`src/rtl/seq_gen_pkg.sv`:
```
// Shared state encodings and width helper for the serial pattern generator.
package seq_gen_pkg;

    typedef logic [2:0] seq_state_t;

    localparam seq_state_t ST_IDLE   = 3'd0;
    localparam seq_state_t ST_SHIFT  = 3'd1;
    localparam seq_state_t ST_GAP    = 3'd2;
    localparam seq_state_t ST_FIN    = 3'd3;
    localparam seq_state_t ST_PARITY = 3'd4;

    // Width able to hold any length 0..PAT_W.
    function automatic int seq_len_w(input int pat_w);
        return $clog2(pat_w) + 1;
    endfunction

endpackage

```
`src/rtl/seq_gen_shreg.sv`:
```
// Loadable left-aligned shift register with a remaining-bit down-counter.
// The caller emits din[PAT_W-1] itself on load; msb is the next bit, last_bit means no bits remain.
module seq_gen_shreg
    import seq_gen_pkg::*;
#(
    parameter int PAT_W = 8,
    parameter int LEN_W = seq_len_w(PAT_W)
) (
    input  logic             clk,
    input  logic             rst,
    input  logic             load,
    input  logic             shift,
    input  logic [PAT_W-1:0] din,
    input  logic [LEN_W-1:0] len,
    output logic             msb,
    output logic             last_bit
);

    logic [PAT_W-1:0] sr_q, sr_d;
    logic [LEN_W-1:0] cnt_q, cnt_d;

    always_comb begin
        sr_d  = sr_q;
        cnt_d = cnt_q;
        if (load) begin
            sr_d  = din << 1;
            cnt_d = len - LEN_W'(1);
        end else if (shift) begin
            sr_d  = sr_q << 1;
            cnt_d = cnt_q - LEN_W'(1);
        end
    end

    always_ff @(posedge clk) begin
        if (rst) begin
            sr_q  <= '0;
            cnt_q <= '0;
        end else begin
            sr_q  <= sr_d;
            cnt_q <= cnt_d;
        end
    end

    assign msb      = sr_q[PAT_W-1];
    assign last_bit = (cnt_q == '0);

endmodule

```
`src/rtl/seq_pattern_gen.sv`:
```
// Serial MSB-first pattern transmitter with repeat passes, idle gaps and a done pulse.
// SEQ_PATTERN_GEN_PARITY_EN appends an even-parity bit after every pass.
module seq_pattern_gen
    import seq_gen_pkg::*;
#(
    parameter int  PAT_W   = 8,
    parameter int  CNT_W   = 4,
    parameter int  GAP_CYC = 0,
    localparam int LEN_W   = seq_len_w(PAT_W)
) (
    input  logic             clk,
    input  logic             rst,
    input  logic             start,
    input  logic [PAT_W-1:0] pattern,
    input  logic [LEN_W-1:0] len,
    input  logic [CNT_W-1:0] repeat_n,
    input  logic             abort,
    output logic             ready,
    output logic             x,
    output logic             x_valid,
    output logic             done
);

    localparam logic [LEN_W-1:0] PAT_W_L = LEN_W'(PAT_W);
    localparam int               GAP_W   = 16;

    seq_state_t       state_q, state_d;
    logic [PAT_W-1:0] pat_q, pat_d;
    logic [LEN_W-1:0] len_q, len_d, eff_len;
    logic [CNT_W-1:0] rep_q, rep_d;
    logic [GAP_W-1:0] gap_q, gap_d;
    logic             x_q, x_d, x_valid_q, x_valid_d;
    logic             ready_q, ready_d, done_q, done_d;
    logic             sr_load, sr_shift, sr_msb, sr_last;
    logic [PAT_W-1:0] sr_din;
    logic [LEN_W-1:0] sr_len;
    logic             pass_end, reload;
`ifdef SEQ_PATTERN_GEN_PARITY_EN
    logic             par_q, par_d;
`endif

    assign eff_len = (len == '0 || len > PAT_W_L) ? PAT_W_L : len;

    always_comb begin
        state_d  = state_q;
        pat_d    = pat_q;
        len_d    = len_q;
        rep_d    = rep_q;
        gap_d    = gap_q;
        x_d      = 1'b0;
        sr_load  = 1'b0;
        sr_shift = 1'b0;
        sr_din   = pat_q;
        sr_len   = len_q;
        pass_end = 1'b0;
        reload   = 1'b0;
`ifdef SEQ_PATTERN_GEN_PARITY_EN
        par_d    = par_q;
`endif
        case (state_q)
            ST_IDLE, ST_FIN: begin
                state_d = ST_IDLE;
                if (start && !abort) begin
                    // Pattern is stored left-aligned so every pass starts at bit PAT_W-1.
                    pat_d  = pattern << (PAT_W_L - eff_len);
                    len_d  = eff_len;
                    rep_d  = repeat_n;
                    reload = 1'b1;
                end
            end
            ST_SHIFT: begin
                if (!sr_last) begin
                    x_d      = sr_msb;
                    sr_shift = 1'b1;
`ifdef SEQ_PATTERN_GEN_PARITY_EN
                    par_d    = par_q ^ sr_msb;
`endif
                end else begin
`ifdef SEQ_PATTERN_GEN_PARITY_EN
                    state_d = ST_PARITY;
                    x_d     = par_q;
`else
                    pass_end = 1'b1;
`endif
                end
            end
`ifdef SEQ_PATTERN_GEN_PARITY_EN
            ST_PARITY: pass_end = 1'b1;
`endif
            ST_GAP: begin
                if (gap_q == '0) reload = 1'b1;
                else             gap_d  = gap_q - GAP_W'(1);
            end
            default: state_d = ST_IDLE;
        endcase

        if (pass_end) begin
            if (rep_q == '0) begin
                state_d = ST_FIN;
            end else begin
                rep_d = rep_q - CNT_W'(1);
                if (GAP_CYC == 0) begin
                    reload = 1'b1;
                end else begin
                    state_d = ST_GAP;
                    gap_d   = GAP_W'(GAP_CYC - 1);
                end
            end
        end

        if (reload) begin
            state_d = ST_SHIFT;
            sr_load = 1'b1;
            sr_din  = pat_d;
            sr_len  = len_d;
            x_d     = pat_d[PAT_W-1];
`ifdef SEQ_PATTERN_GEN_PARITY_EN
            par_d   = pat_d[PAT_W-1];
`endif
        end

        if (abort && state_q != ST_IDLE) begin
            state_d = ST_IDLE;
            x_d     = 1'b0;
        end
    end

    always_comb begin
        x_valid_d = (state_d == ST_SHIFT) || (state_d == ST_PARITY);
        ready_d   = (state_d == ST_IDLE) || (state_d == ST_FIN);
        done_d    = (state_d == ST_FIN);
    end

    always_ff @(posedge clk) begin
        if (rst) begin
            state_q   <= ST_IDLE;
            pat_q     <= '0;
            len_q     <= '0;
            rep_q     <= '0;
            gap_q     <= '0;
            x_q       <= 1'b0;
            x_valid_q <= 1'b0;
            ready_q   <= 1'b1;
            done_q    <= 1'b0;
`ifdef SEQ_PATTERN_GEN_PARITY_EN
            par_q     <= 1'b0;
`endif
        end else begin
            state_q   <= state_d;
            pat_q     <= pat_d;
            len_q     <= len_d;
            rep_q     <= rep_d;
            gap_q     <= gap_d;
            x_q       <= x_d;
            x_valid_q <= x_valid_d;
            ready_q   <= ready_d;
            done_q    <= done_d;
`ifdef SEQ_PATTERN_GEN_PARITY_EN
            par_q     <= par_d;
`endif
        end
    end

    seq_gen_shreg #(
        .PAT_W (PAT_W),
        .LEN_W (LEN_W)
    ) u_shreg (
        .clk      (clk),
        .rst      (rst),
        .load     (sr_load),
        .shift    (sr_shift),
        .din      (sr_din),
        .len      (sr_len),
        .msb      (sr_msb),
        .last_bit (sr_last)
    );

    assign ready   = ready_q;
    assign x       = x_q;
    assign x_valid = x_valid_q;
    assign done    = done_q;

endmodule

```
`config.mk`:
```
export PLATFORM = asap7
export DESIGN_NAME = seq_pattern_gen
export DESIGN_NICKNAME = d
export VERILOG_FILES = /design/src/rtl/seq_gen_pkg.sv /design/src/rtl/seq_gen_shreg.sv /design/src/rtl/seq_pattern_gen.sv
export SDC_FILE = /design/constraint.sdc
export NUM_CORES = 1
export LEC_CHECK = 0
export BUFFER_PORTS_ARGS = -buffer_cell BUFx3_ASAP7_75t_R
export CAP_MARGIN = 25
export CELL_PAD_IN_SITES_DETAIL_PLACEMENT = 0
export CELL_PAD_IN_SITES_GLOBAL_PLACEMENT = 1
export CORE_MARGIN = 2
export CORE_UTILIZATION = 44
export CORNER = TC
export DETAILED_ROUTE_END_ITERATION = 10
export PLACE_DENSITY_LB_ADDON = 0.1
export SLEW_MARGIN = 25
export SYNTH_ARGS = -nofsm -noshare
export SYNTH_HDL_FRONTEND = slang
export SYNTH_SLANG_ARGS = --single-unit
```
`constraint.sdc`:
```
# times in ps, capacitances in fF
create_clock -name clk -period 270 [get_ports clk]
set_input_delay 13.5 -clock clk [delete_from_list [all_inputs] [get_ports clk]]
set_output_delay 13.5 -clock clk [all_outputs]
set_load 2 [all_outputs]
```
==> impl_results.md, run 1 <==
- Power density over the cells: about 12000 nW/um^2
- DRT iter0 DRCs: 70
- Via-per-instance ratio: ~6.6
- CP bufs+invs: 2
- CP max FO: 6
- I/O pin total: 24
- RSZ-0062 raised after global routing: yes
- Total power: just over 600 uW
- Remaining antenna violation count: 0
- DR vias: approximately 3200
- Critical path class: reg2reg
- Fillers: approximately 490
- R2r setup slk: -22 ps
- Post-synth ARST share: 0%
- CP Data Required Time: 316 ps
- Hold Crit Class: in2reg
- ANT cells: 0
- Distinct cells, synth: 39
- RD Place Congestion: around 0.57
- Worst r2r dst: x$_SDFF_PP0_
- Core Box Area: about 90 sq um
- Share of cells above drive strength 1: 54.7%
- Skew final: 6.63 ps
- Max Freq: 3420 MHz
- Xor/xnor cell area share of the yosys netlist: 4.58%
- Max clock buf depth: 2
- Mapped Area: 42.0 sq um
- Crit end category: register
- Clock transition at path regs: approximately 47 ps
- M4 WL post-DR: 47 microns
- Adder-Cell Fraction of Synth Area: 0%
- Net Count, Synth: about 340
- Max_slew headroom: 83.6%
- Nets: between 400 and 500
- MaxCap Viol Count: 0
- Final setup violation count: 16
- Compound-Gate Fraction of Synth Area: between 20 and 30%
- Peak VDD IR: around 0.0043 V
- Post-synth top flop: DFFHQNx1
- Fin crit share: 108%
- Startpoint Class: register
- Register area: around 14 sq um
- Flops & latches, synth: 49
- Slew of the pin with the lowest slew margin: 52.6 ps
- M3 wire len: 408 microns
- Clk sinks: slightly below 50
- Largest net degree at the start of global routing: 19
- TritonCTS Buffers: 5
- Syn avg cell area: between 0.1 and 0.15 sq um
- Min-Delay Endpoint: rep_q[2]$_SDFFE_PP0P_
- Root buffer cell: BUFx2
- Failing checks: negative setup slack
- Simple-gate share of the synthesized area: 27.1%
- Layout area overhead: 28.1%
- Slowest cell on crit path: DFFHQNx1
- Residual DRC count: 0
- Total wire length: 851 microns
- CP delay by family, top: simple AND/OR/NAND/NOR gates
- Port-buffer cells: 23
- Wire length on M2: 370 microns
- R2R Path Start: state_q[0]$_SDFF_PP0_
- Run status: finished, violations left
- CP cell instances: BUFx3 -> OR5x1 -> NAND2x2 -> BUFx3 -> OA21x2 -> OA31x2 -> OA21x2
- CTS tree: done
- Pre-antenna DRT Iters: 4
- Final Hold Vio Count: 0
- Count of final max-slew check failures: 0
- Clock latency on the worst-skew pair: 59 ps
- Global route total overflow: 0
- DIE WIDTH: about 14 microns
- Cells on Worst Hold Path: 5
- Sequential cell area fraction in the yosys report: 34.0%
- Ys Warns: 1
- H-tree depth: 2
- Vias in the first global route: just under 3000
- Overall Global Routing Usage: 5.32%
- Fin crit period: 292 ps
- Die area: roughly 190 sq um
- First-pass GRT wire length: 1360 microns
- Syn Inst Count: 318
- Crit path largest cell delay: between 70 and 80 ps
- Footprint of the multi-input gates: 26.0 sq um
- Die Span Y: 13.8 microns
- Setup ws final: -22.5 ps
- Post-DP HPWL: 650 microns
- Largest family of logic cells by synthesized area: compound AO/OA/AOI/OAI gates
- Hold path startpoint: repeat_n[2]
- Leakage power: 57.2 nW
- Post-DR wirelength/cell: 1.75 microns
- WP data arrival: 339 ps
- Setup_tns: -179 ps
- FF-to-FF path depth: 7
- Initial Util: 45.8%
- # rows: 35
area by class of cell:
cell class | count | area share, %
clock buffer | 6 | 1.06
clock inverter | 2 | 0.271
inverter | 25 | 2.11
multi-input combinational | 228 | 48.2
sequential | 49 | 26.6
tap | 70 | 3.79
timing repair buffer | 107 | 18.0
worst reg2reg max path, stage by stage (launching register included):
cell	delay (ps)
DFFHQNx1	73
BUFx3	33
OR5x1	56
NAND2x2	28
BUFx3	23
OA21x2	20
OA31x2	27
OA21x2	20
report_power, final:
part           internal [mW]  switching [mW]
combinational          0.141           0.118
sequential             0.242          0.0119
clock                 0.0377          0.0715
state kept, by name (all words and copies together) (netlist names), 2 cells and up:
signal	cells
u_shreg.cnt_q	4
gap_q	16
pat_q	8
state_q	2
rep_q	4
len_q	4
u_shreg.sr_q	7
cells in the final DEF, fill, tap and decap left out, types with 3 or more instances in the layout:
cell type	n
AND2x2	21
AND2x4	5
AND3x1	11
AND3x4	4
AND4x1	12
AND5x1	4
AO211x2	3
AO21x1	16
AO32x1	4
AOI21x1	6
BUFx2	15
BUFx3	89
BUFx6f	8
DFFHQNx1	48
INVx1	24
NAND2x1	15
NAND2x2	4
NOR2x1	18
OA211x2	12
OA21x2	33
OA31x2	6
OAI21x1	3
OAI22x1	6
OR3x1	10
OR4x1	4
XNOR2x2	8
XOR2x2	4
timing repair:
item | in CTS | in global routing
hold endpoints to repair | 10 | 0
pin swaps | 13 | 13
gates resized for setup | 8 | 11
hold buffers | 10 | 0
setup buffers | 11 | 6
setup endpoints to repair | 30 | 26
logic make-up after synthesis:
group	after synthesis
compound gates	97
xor+xnor	12
buf+inv	41
flops	49
simple gates	119
worst max path at each step:
stage                          startpoint                            end  slack [ps]  cells past startpoint
floorplan           state_q[0]$_SDFF_PP0_  u_shreg.cnt_q[3]$_SDFFE_PP0P_         -15                      8
global placement    state_q[1]$_SDFF_PP0_   u_shreg.sr_q[7]$_SDFFE_PP0P_         -27                      7
detailed placement  state_q[1]$_SDFF_PP0_                   x$_SDFF_PP0_         -28                      7
CTS                 state_q[1]$_SDFF_PP0_                   x$_SDFF_PP0_         -20                      7
global route        state_q[0]$_SDFF_PP0_                   x$_SDFF_PP0_         -25                      7
finish              state_q[0]$_SDFF_PP0_                   x$_SDFF_PP0_         -22                      7
synth_stat cells, types with 2 or more instances:
library cell | count | area, sq um
DFFHQNx1 | 49 | 14.3
OA21x2 | 33 | 3.37
INVx1 | 25 | 1.09
AND2x2 | 23 | 2.01
NOR2x1 | 18 | 1.57
NAND2x1 | 17 | 1.49
AO21x1 | 16 | 1.40
AND3x1 | 14 | 1.22
AND4x1 | 13 | 1.33
OA211x2 | 12 | 1.40
OR3x1 | 10 | 0.875
XNOR2x2 | 8 | 1.28
BUFx2 | 7 | 0.510
AOI21x1 | 6 | 0.700
OA31x2 | 6 | 1.31
OAI22x1 | 6 | 0.875
AND5x1 | 5 | 0.583
OR4x1 | 5 | 0.510
AO32x1 | 4 | 0.467
XOR2x2 | 4 | 0.642
AND2x4 | 3 | 0.437
AO211x2 | 3 | 0.700
BUFx3 | 3 | 0.262
BUFx4f | 3 | 0.350
BUFx6f | 3 | 0.437
OAI21x1 | 3 | 0.350
AO22x2 | 2 | 0.292
AOI22x1 | 2 | 0.292
NAND2x2 | 2 | 0.292
NOR3x1 | 2 | 0.321
OR2x2 | 2 | 0.175
OR5x1 | 2 | 0.233
routing by layer:
| metal | part of all wire (%) | global-route usage [%] |
|---|---|---|
| M2 | 43 | 12.5 |
| M3 | 48 | 10.4 |
| M4 | 5.5 | 1.48 |
| M5 | 2.9 | 1.43 |
| M6 | 0 | 0 |
| M7 | 0 | 0 |
stage by stage:
step	std cells	setup WS [ps]	hold slack (ps)	area (sq um)	utilization, %
2_1_floorplan	318	-14.7	23.1	42.4	-
3_3_place_gp	453	-26.6	39.9	50.1	54.5
3_5_place_dp	453	-27.9	40.2	50.1	54.5
4_1_cts	481	-20.3	1.20	52.7	57.4
5_1_grt	487	-24.9	3.03	53.9	58.6
6_report	487	-22.5	1.95	53.9	58.6
Power figures use the tool's default switching activity.
==> run 2: changes to the inputs <==
- CORE_UTILIZATION: 44 -> 43
- GPL_TIMING_DRIVEN: unset -> 0
- SYNTH_HIERARCHICAL: unset -> 1
- SYNTH_MINIMUM_KEEP_SIZE: unset -> 0
==> run 2 against run 1 <==
Against the previous run: the run still ends with negative setup slack unresolved; critical path depth rose by 3; register-to-register slack got worse by 44 ps; clock power rose by 25%; routed wire length fell by 6.8%; largest cell class unchanged; critical path type unchanged; final cell count fell by 2.1%; power rose by 7.9%; design area fell by 4.2%; setup slack got worse by 44 ps.
==> impl_results.md, run 2 <==
- Design Area, Final: between 50 and 60 sq um
- Biggest regs: gap_q x16, pat_q x8, u_shreg/sr_q x7
- Post-DR wirelength/cell: ~1.7 microns
- Final setup violation count: 32
- Post-synth top flop: DFFHQNx1
- Remaining antenna violation count: 0
- Power density over the cells: 13000 nW/um^2
- Final core utilization: between 50% and 60%
- DIE WIDTH: 13.8 microns
- Slew of the pin with the lowest slew margin: 70.5 ps
- CP max FO: 7
- Fin crit period: 336 ps
- FF-to-FF path depth: 10
- Worst Setup EP: u_shreg/cnt_q[2]$_SDFFE_PP0P_
- Flops & latches, synth: 49
- Leakage power: roughly 54 nW
- Layout area overhead: 25.1%
- Worst r2r dst: u_shreg/cnt_q[2]$_SDFFE_PP0P_
- Placement Cell Area: 45.4 sq um
- Top cells by count, synth: DFFHQNx1, AND2x2, INVx1, OA21x2, NAND2x1
- Clock transition at path regs: 46 ps
- Run status: finished, violations left
- Pre-antenna DRT Iters: 4
- Ys Warns: 33
- WP data arrival: 383 ps
- Overall Global Routing Usage: 5.10%
- Crit path from: state_q[1]$_SDFF_PP0_
- First-pass GRT wire length: 1310 microns
- CTS tree: done
- R2R Path Start: state_q[1]$_SDFF_PP0_
- Top cells by area, synth: DFFHQNx1, AND2x2, OA21x2
- Count of final max-slew check failures: 0
- Clk sinks: a little under 50
- DRT iter0 DRCs: slightly below 100
- Hold Crit Class: in2reg
- Fin crit share: 124%
- MaxCap Viol Count: 0
- CP cell instances: BUFx3 -> NOR2x1 -> OA211x2 -> BUFx6f -> OR3x1 -> BUFx12f -> INVx8 -> AND4x2 -> OR5x1 -> AND3x2
- Max reg flops: 16
- Crit end category: register
- Dpl ws: -94.0 ps
- Synth area leader: DFFHQNx1
- Crit path largest cell delay: 72 ps
- ANT cells: 0
- I/O pin total: 24
- Residual DRC count: 0
- M4 WL post-DR: around 47 microns
- Largest Register: gap_q
- Die Span Y: 13.8 microns
- Max Freq: a little under 3000 MHz
- Nets: between 400 and 500
- Startpoint Class: register
- Wire length on M2: between 300 and 400 microns
- # rows: 35
- H-tree depth: 2
- Global route total overflow: 0
- Final Hold Vio Count: 0
- Root buffer cell: BUFx2
- Largest net degree at the start of global routing: 16
- Peak VDD IR: between 0.005 and 0.006 V
- Post-synth ARST share: 0%
- Max layer used: M5
- Port-buffer cells: 23
- Max_slew headroom: 78.0%
- Commonest non-fill, non-tap cell in the layout: BUFx3
- Most common cell in the netlist: DFFHQNx1
- Critical path class: reg2reg
- Mapped Area: 41.3 sq um
- Syn avg cell area: 0.126 sq um
- Distinct cells, synth: 38
- Clock latency on the worst-skew pair: 58 ps
- Slowest cell on crit path: DFFHQNx1
- Total wire length: 793 microns
- Net Count, Synth: 347
- Die area: 190 sq um
- M3 wire len: approximately 360 microns
- Commonest cells after routing, fill and taps aside: BUFx3, DFFHQNx1, AND2x2
- Setup_tns: -1173 ps
- Core Box Area: slightly above 90 sq um
- Failing checks: negative setup slack
- Sequential cell area fraction in the yosys report: 34.6%
- RSZ-0062 raised after global routing: yes
- Setup ws final: -66.1 ps
- Syn Inst Count: around 330
- Post-DP HPWL: 575 microns
- Skew final: approximately 6.3 ps
- RD Place Congestion: roughly 0.52
- Synth top area share: 34.6%
- DR vias: 2994
- Via-per-instance ratio: 6.28
- Max clock buf depth: 2
- Initial Util: around 45%
- Share of cells above drive strength 1: 50.4%
- TritonCTS Buffers: 5
- CP Data Required Time: 317 ps
- Hold Slack: 4.73 ps
- Vias in the first global route: 2776
- R2r setup slk: -66 ps
## run 2: worst max-delay path, delay by kind of cell (launching register included)
kind,cells,cell delay (ps)
AND/OR/NAND/NOR,5,134
AO/OA/AOI/OAI,1,36
buffers and inverters,4,79
flip-flops,1,72
## run 2: how the worst min path moves through the flow
stage,from,endpoint,cells after the start
after floorplan,rst,u_shreg/sr_q[1]$_SDFFE_PP0P_,1
after global placement,rst,u_shreg/sr_q[1]$_SDFFE_PP0P_,2
after detailed placement,rst,u_shreg/sr_q[1]$_SDFFE_PP0P_,2
after CTS,repeat_n[0],rep_q[0]$_SDFFE_PP0P_,4
after global routing,repeat_n[2],rep_q[2]$_SDFFE_PP0P_,4
final,repeat_n[2],rep_q[2]$_SDFFE_PP0P_,4
## run 2: layout make-up
cell class | count | area [sq um]
Fill cell | 523 | 40.2
Multi-Input combinational cell | 229 | 24.3
Clock buffer | 7 | 0.919
Sequential cell | 49 | 14.3
Inverter | 33 | 1.60
Clock inverter | 1 | 0.0729
Tap cell | 70 | 2.04
Buffer | 14 | 1.62
Timing Repair Buffer | 74 | 6.81
## run 2: metal layers
layer / global-route usage [%] / vias to the layer above
M1: - / 1278
M5: 0.986 / 0
M6: 0 / 0
M4: 1.52 / 12
M3: 9.61 / 100
M2: 12.7 / 1604
M7: 0 / -
## run 2: cells by family after synthesis
family	Yosys count	share of synthesized area, %
AND/OR/NAND/NOR	132	29.9
AO/OA/AOI/OAI	87	23.7
flip-flops	49	34.6
buffers and inverters	49	7.88
XOR/XNOR	10	3.89
## run 2: where the power goes
part	total (mW)	internal [mW]	switching, mW
Combinational	0.273	0.152	0.121
Clock	0.136	0.0639	0.0723
Sequential	0.262	0.249	0.0126
## run 2: timing repair
action | CTS | global route
hold buffers | 12 | 1
resized for setup | 21 | 10
hold endpoints to repair | 18 | 1
setup buffers | 31 | 12
pin swaps | 23 | 15
endpoints found under the setup margin | 29 | 31
## run 2: per-stage QoR
step	std cells	total power, mW
final	477	0.671
after global routing	477	0.694
after CTS	470	0.670
after detailed placement	420	0.495
after global placement	420	0.495
after floorplan	327	0.464
==> run 3: changes to the inputs <==
- CAP_MARGIN: 25 -> unset
- PLACE_DENSITY: unset -> 0.75
- PLACE_DENSITY_LB_ADDON: 0.1 -> unset
==> run 3 against run 2 <==
Against the previous run: the run still ends with negative setup slack unresolved; routed wire length shrank 0.76%; sequential power is essentially flat; first-iteration DRC count shrank 47%; sequential cell count is the same; setup slack gained 0.060 ps; count of clock-buffer cells in the layout shrank 1; via count shrank 0.20%; critical endpoint unchanged; largest power group unchanged.
==> impl_results.md, run 3 (synthesis results as in run 2) <==
- Run status: finished, violations left
- Failing checks: negative setup slack
- Gr busiest metal: M2
- Share of cells above drive strength 1: 49.4%
- M4 usage: 1.09%
- GR Util M2: 12.0%
- First-pass GRT wire length: 1300 microns
- Die area: 190 sq um
- Fin crit share: 124%
- Core Box Area: a little over 90 sq um
- Setup ws final: -66.0 ps
- Hold Slack: between 2 and 3 ps
- Fin crit period: 336 ps
- Power density over the cells: ~13000 nW/um^2
- Vias in the first global route: 2773
- Residual DRC count: 0
- RD Place Congestion: 0.517
- CTS tree: done
- DIE WIDTH: 13.8 microns
- Critical path class: reg2reg
- Max clock buf depth: 2
- Slew of the pin with the lowest slew margin: 68.9 ps
- CP cell instances: BUFx3 -> AND2x4 -> OR4x1 -> BUFx6f -> AO21x1 -> OA21x2 -> OA211x2 -> OR5x1 -> AND3x2
- Die Span Y: 13.8 microns
- CP max FO: 6
- Final Hold Vio Count: 0
- RSZ-0062 raised after global routing: yes
- M3 GRT Util: approximately a tenth
- Total wire length: 787 microns
- Largest net degree at the start of global routing: 17
- ANT cells: 0
- # rows: 35
- Clk sinks: just under 50
- Clock latency on the worst-skew pair: 59 ps
- Global route total overflow: 0
- WP data arrival: roughly 400 ps
- Max_slew headroom: 78.5%
- Slowest cell on crit path: DFFHQNx1
- Biggest regs: gap_q x16, pat_q x8, u_shreg/sr_q x7
- Count of final max-slew check failures: 0
- CP Data Required Time: 331 ps
- Leakage power: between 50 and 60 nW
- Commonest non-fill, non-tap cell in the layout: BUFx3
- Overall Global Routing Usage: between 5 and 6%
- Setup_tns: -886 ps
- H-tree depth: 2
- Max reg flops: 16
- Crit path largest cell delay: 73 ps
- Max Freq: 2980 MHz
- Remaining antenna violation count: 0
- Initial Util: 44.9%
- CP delay by family, top: simple AND/OR/NAND/NOR gates
- Via-per-instance ratio: 6.32
- Root buffer cell: BUFx2
- MaxCap Viol Count: 0
- Final setup violation count: 23
- CP bufs+invs: 2
- Peak VDD IR: approximately 0.0047 V
- Layout area overhead: 23.4%
- Startpoint Class: register
- Crit end category: register
- Nets: 422
- Fillers: 529
- DRT iter0 DRCs: between 50 and 60
- Dpl ws: -95.0 ps
- Post-DR wirelength/cell: 1.66 microns
- Total power: ~660 uW
- Post-DP HPWL: approximately 570 microns
- Hold Crit Class: in2reg
- Pre-antenna DRT Iters: 4
- Clock transition at path regs: roughly 50 ps
- I/O pin total: 24
- TritonCTS Buffers: 5
- DR vias: approximately 3000
- Port-buffer cells: 23
- Commonest cells after routing, fill and taps aside: BUFx3, DFFHQNx1, AND2x2
- Largest Register: gap_q
- Skew final: 7.09 ps
## run 3: metrics by stage
step / utilization [%] / cell area [sq um] / std cells
after floorplan: - / 41.3 / 327
after global placement: 49.4 / 45.4 / 420
after detailed placement: 49.4 / 45.4 / 420
after CTS: 54.4 / 50.0 / 466
after global routing: 55.4 / 50.9 / 473
final: 55.4 / 50.9 / 473
## run 3: where the power goes
group	internal [mW]	switching, mW
sequential	0.249	0.0121
clock	0.0396	0.0754
combinational	0.158	0.123
## run 3: timing repair
action	CTS	global route
endpoints found under the hold margin	15	0
hold buffers	13	0
resized for setup	17	11
pin swaps	12	14
setup buffers	25	11
endpoints found under the setup margin	32	29
## run 3: cell type report
type                       count  area, sq um  area share [%]
multi-input combinational    229         24.0            47.2
clock inverter                 2        0.204           0.401
clock buffer                   6        0.569            1.12
buffer                        15         1.94            3.81
sequential                    49         14.3            28.1
inverter                      33         1.60            3.15
timing repair buffer          69         6.25            12.3
tap                           70         2.04            4.01
## run 3: per-layer routing
layer / wire length (microns) / part of all wire [%]
M5: 28 / 3.6
M2: 358 / 45
M7: 0 / 0
M6: 0 / 0
M4: 35 / 4.4
M3: 365 / 46
## run 3: worst paths after layout
path,from,to,slack [ps],cells after the start
setup / recovery,state_q[0]$_SDFF_PP0_,u_shreg/cnt_q[2]$_SDFFE_PP0P_,-66,9
hold / removal,repeat_n[2],rep_q[2]$_SDFFE_PP0P_,3,4
setup reg to reg,state_q[0]$_SDFF_PP0_,u_shreg/cnt_q[2]$_SDFFE_PP0P_,-66,9
hold reg to reg,gap_q[15]$_SDFFE_PP0P_,gap_q[15]$_SDFFE_PP0P_,51,1
## run 3: worst reg2reg max path: stages (launching register included)
cell and delay, ps:
DFFHQNx1 73, BUFx3 30, AND2x4 24, OR4x1 45, BUFx6f 22, AO21x1 22, OA21x2 22, OA211x2 39
OR5x1 41, AND3x2 19
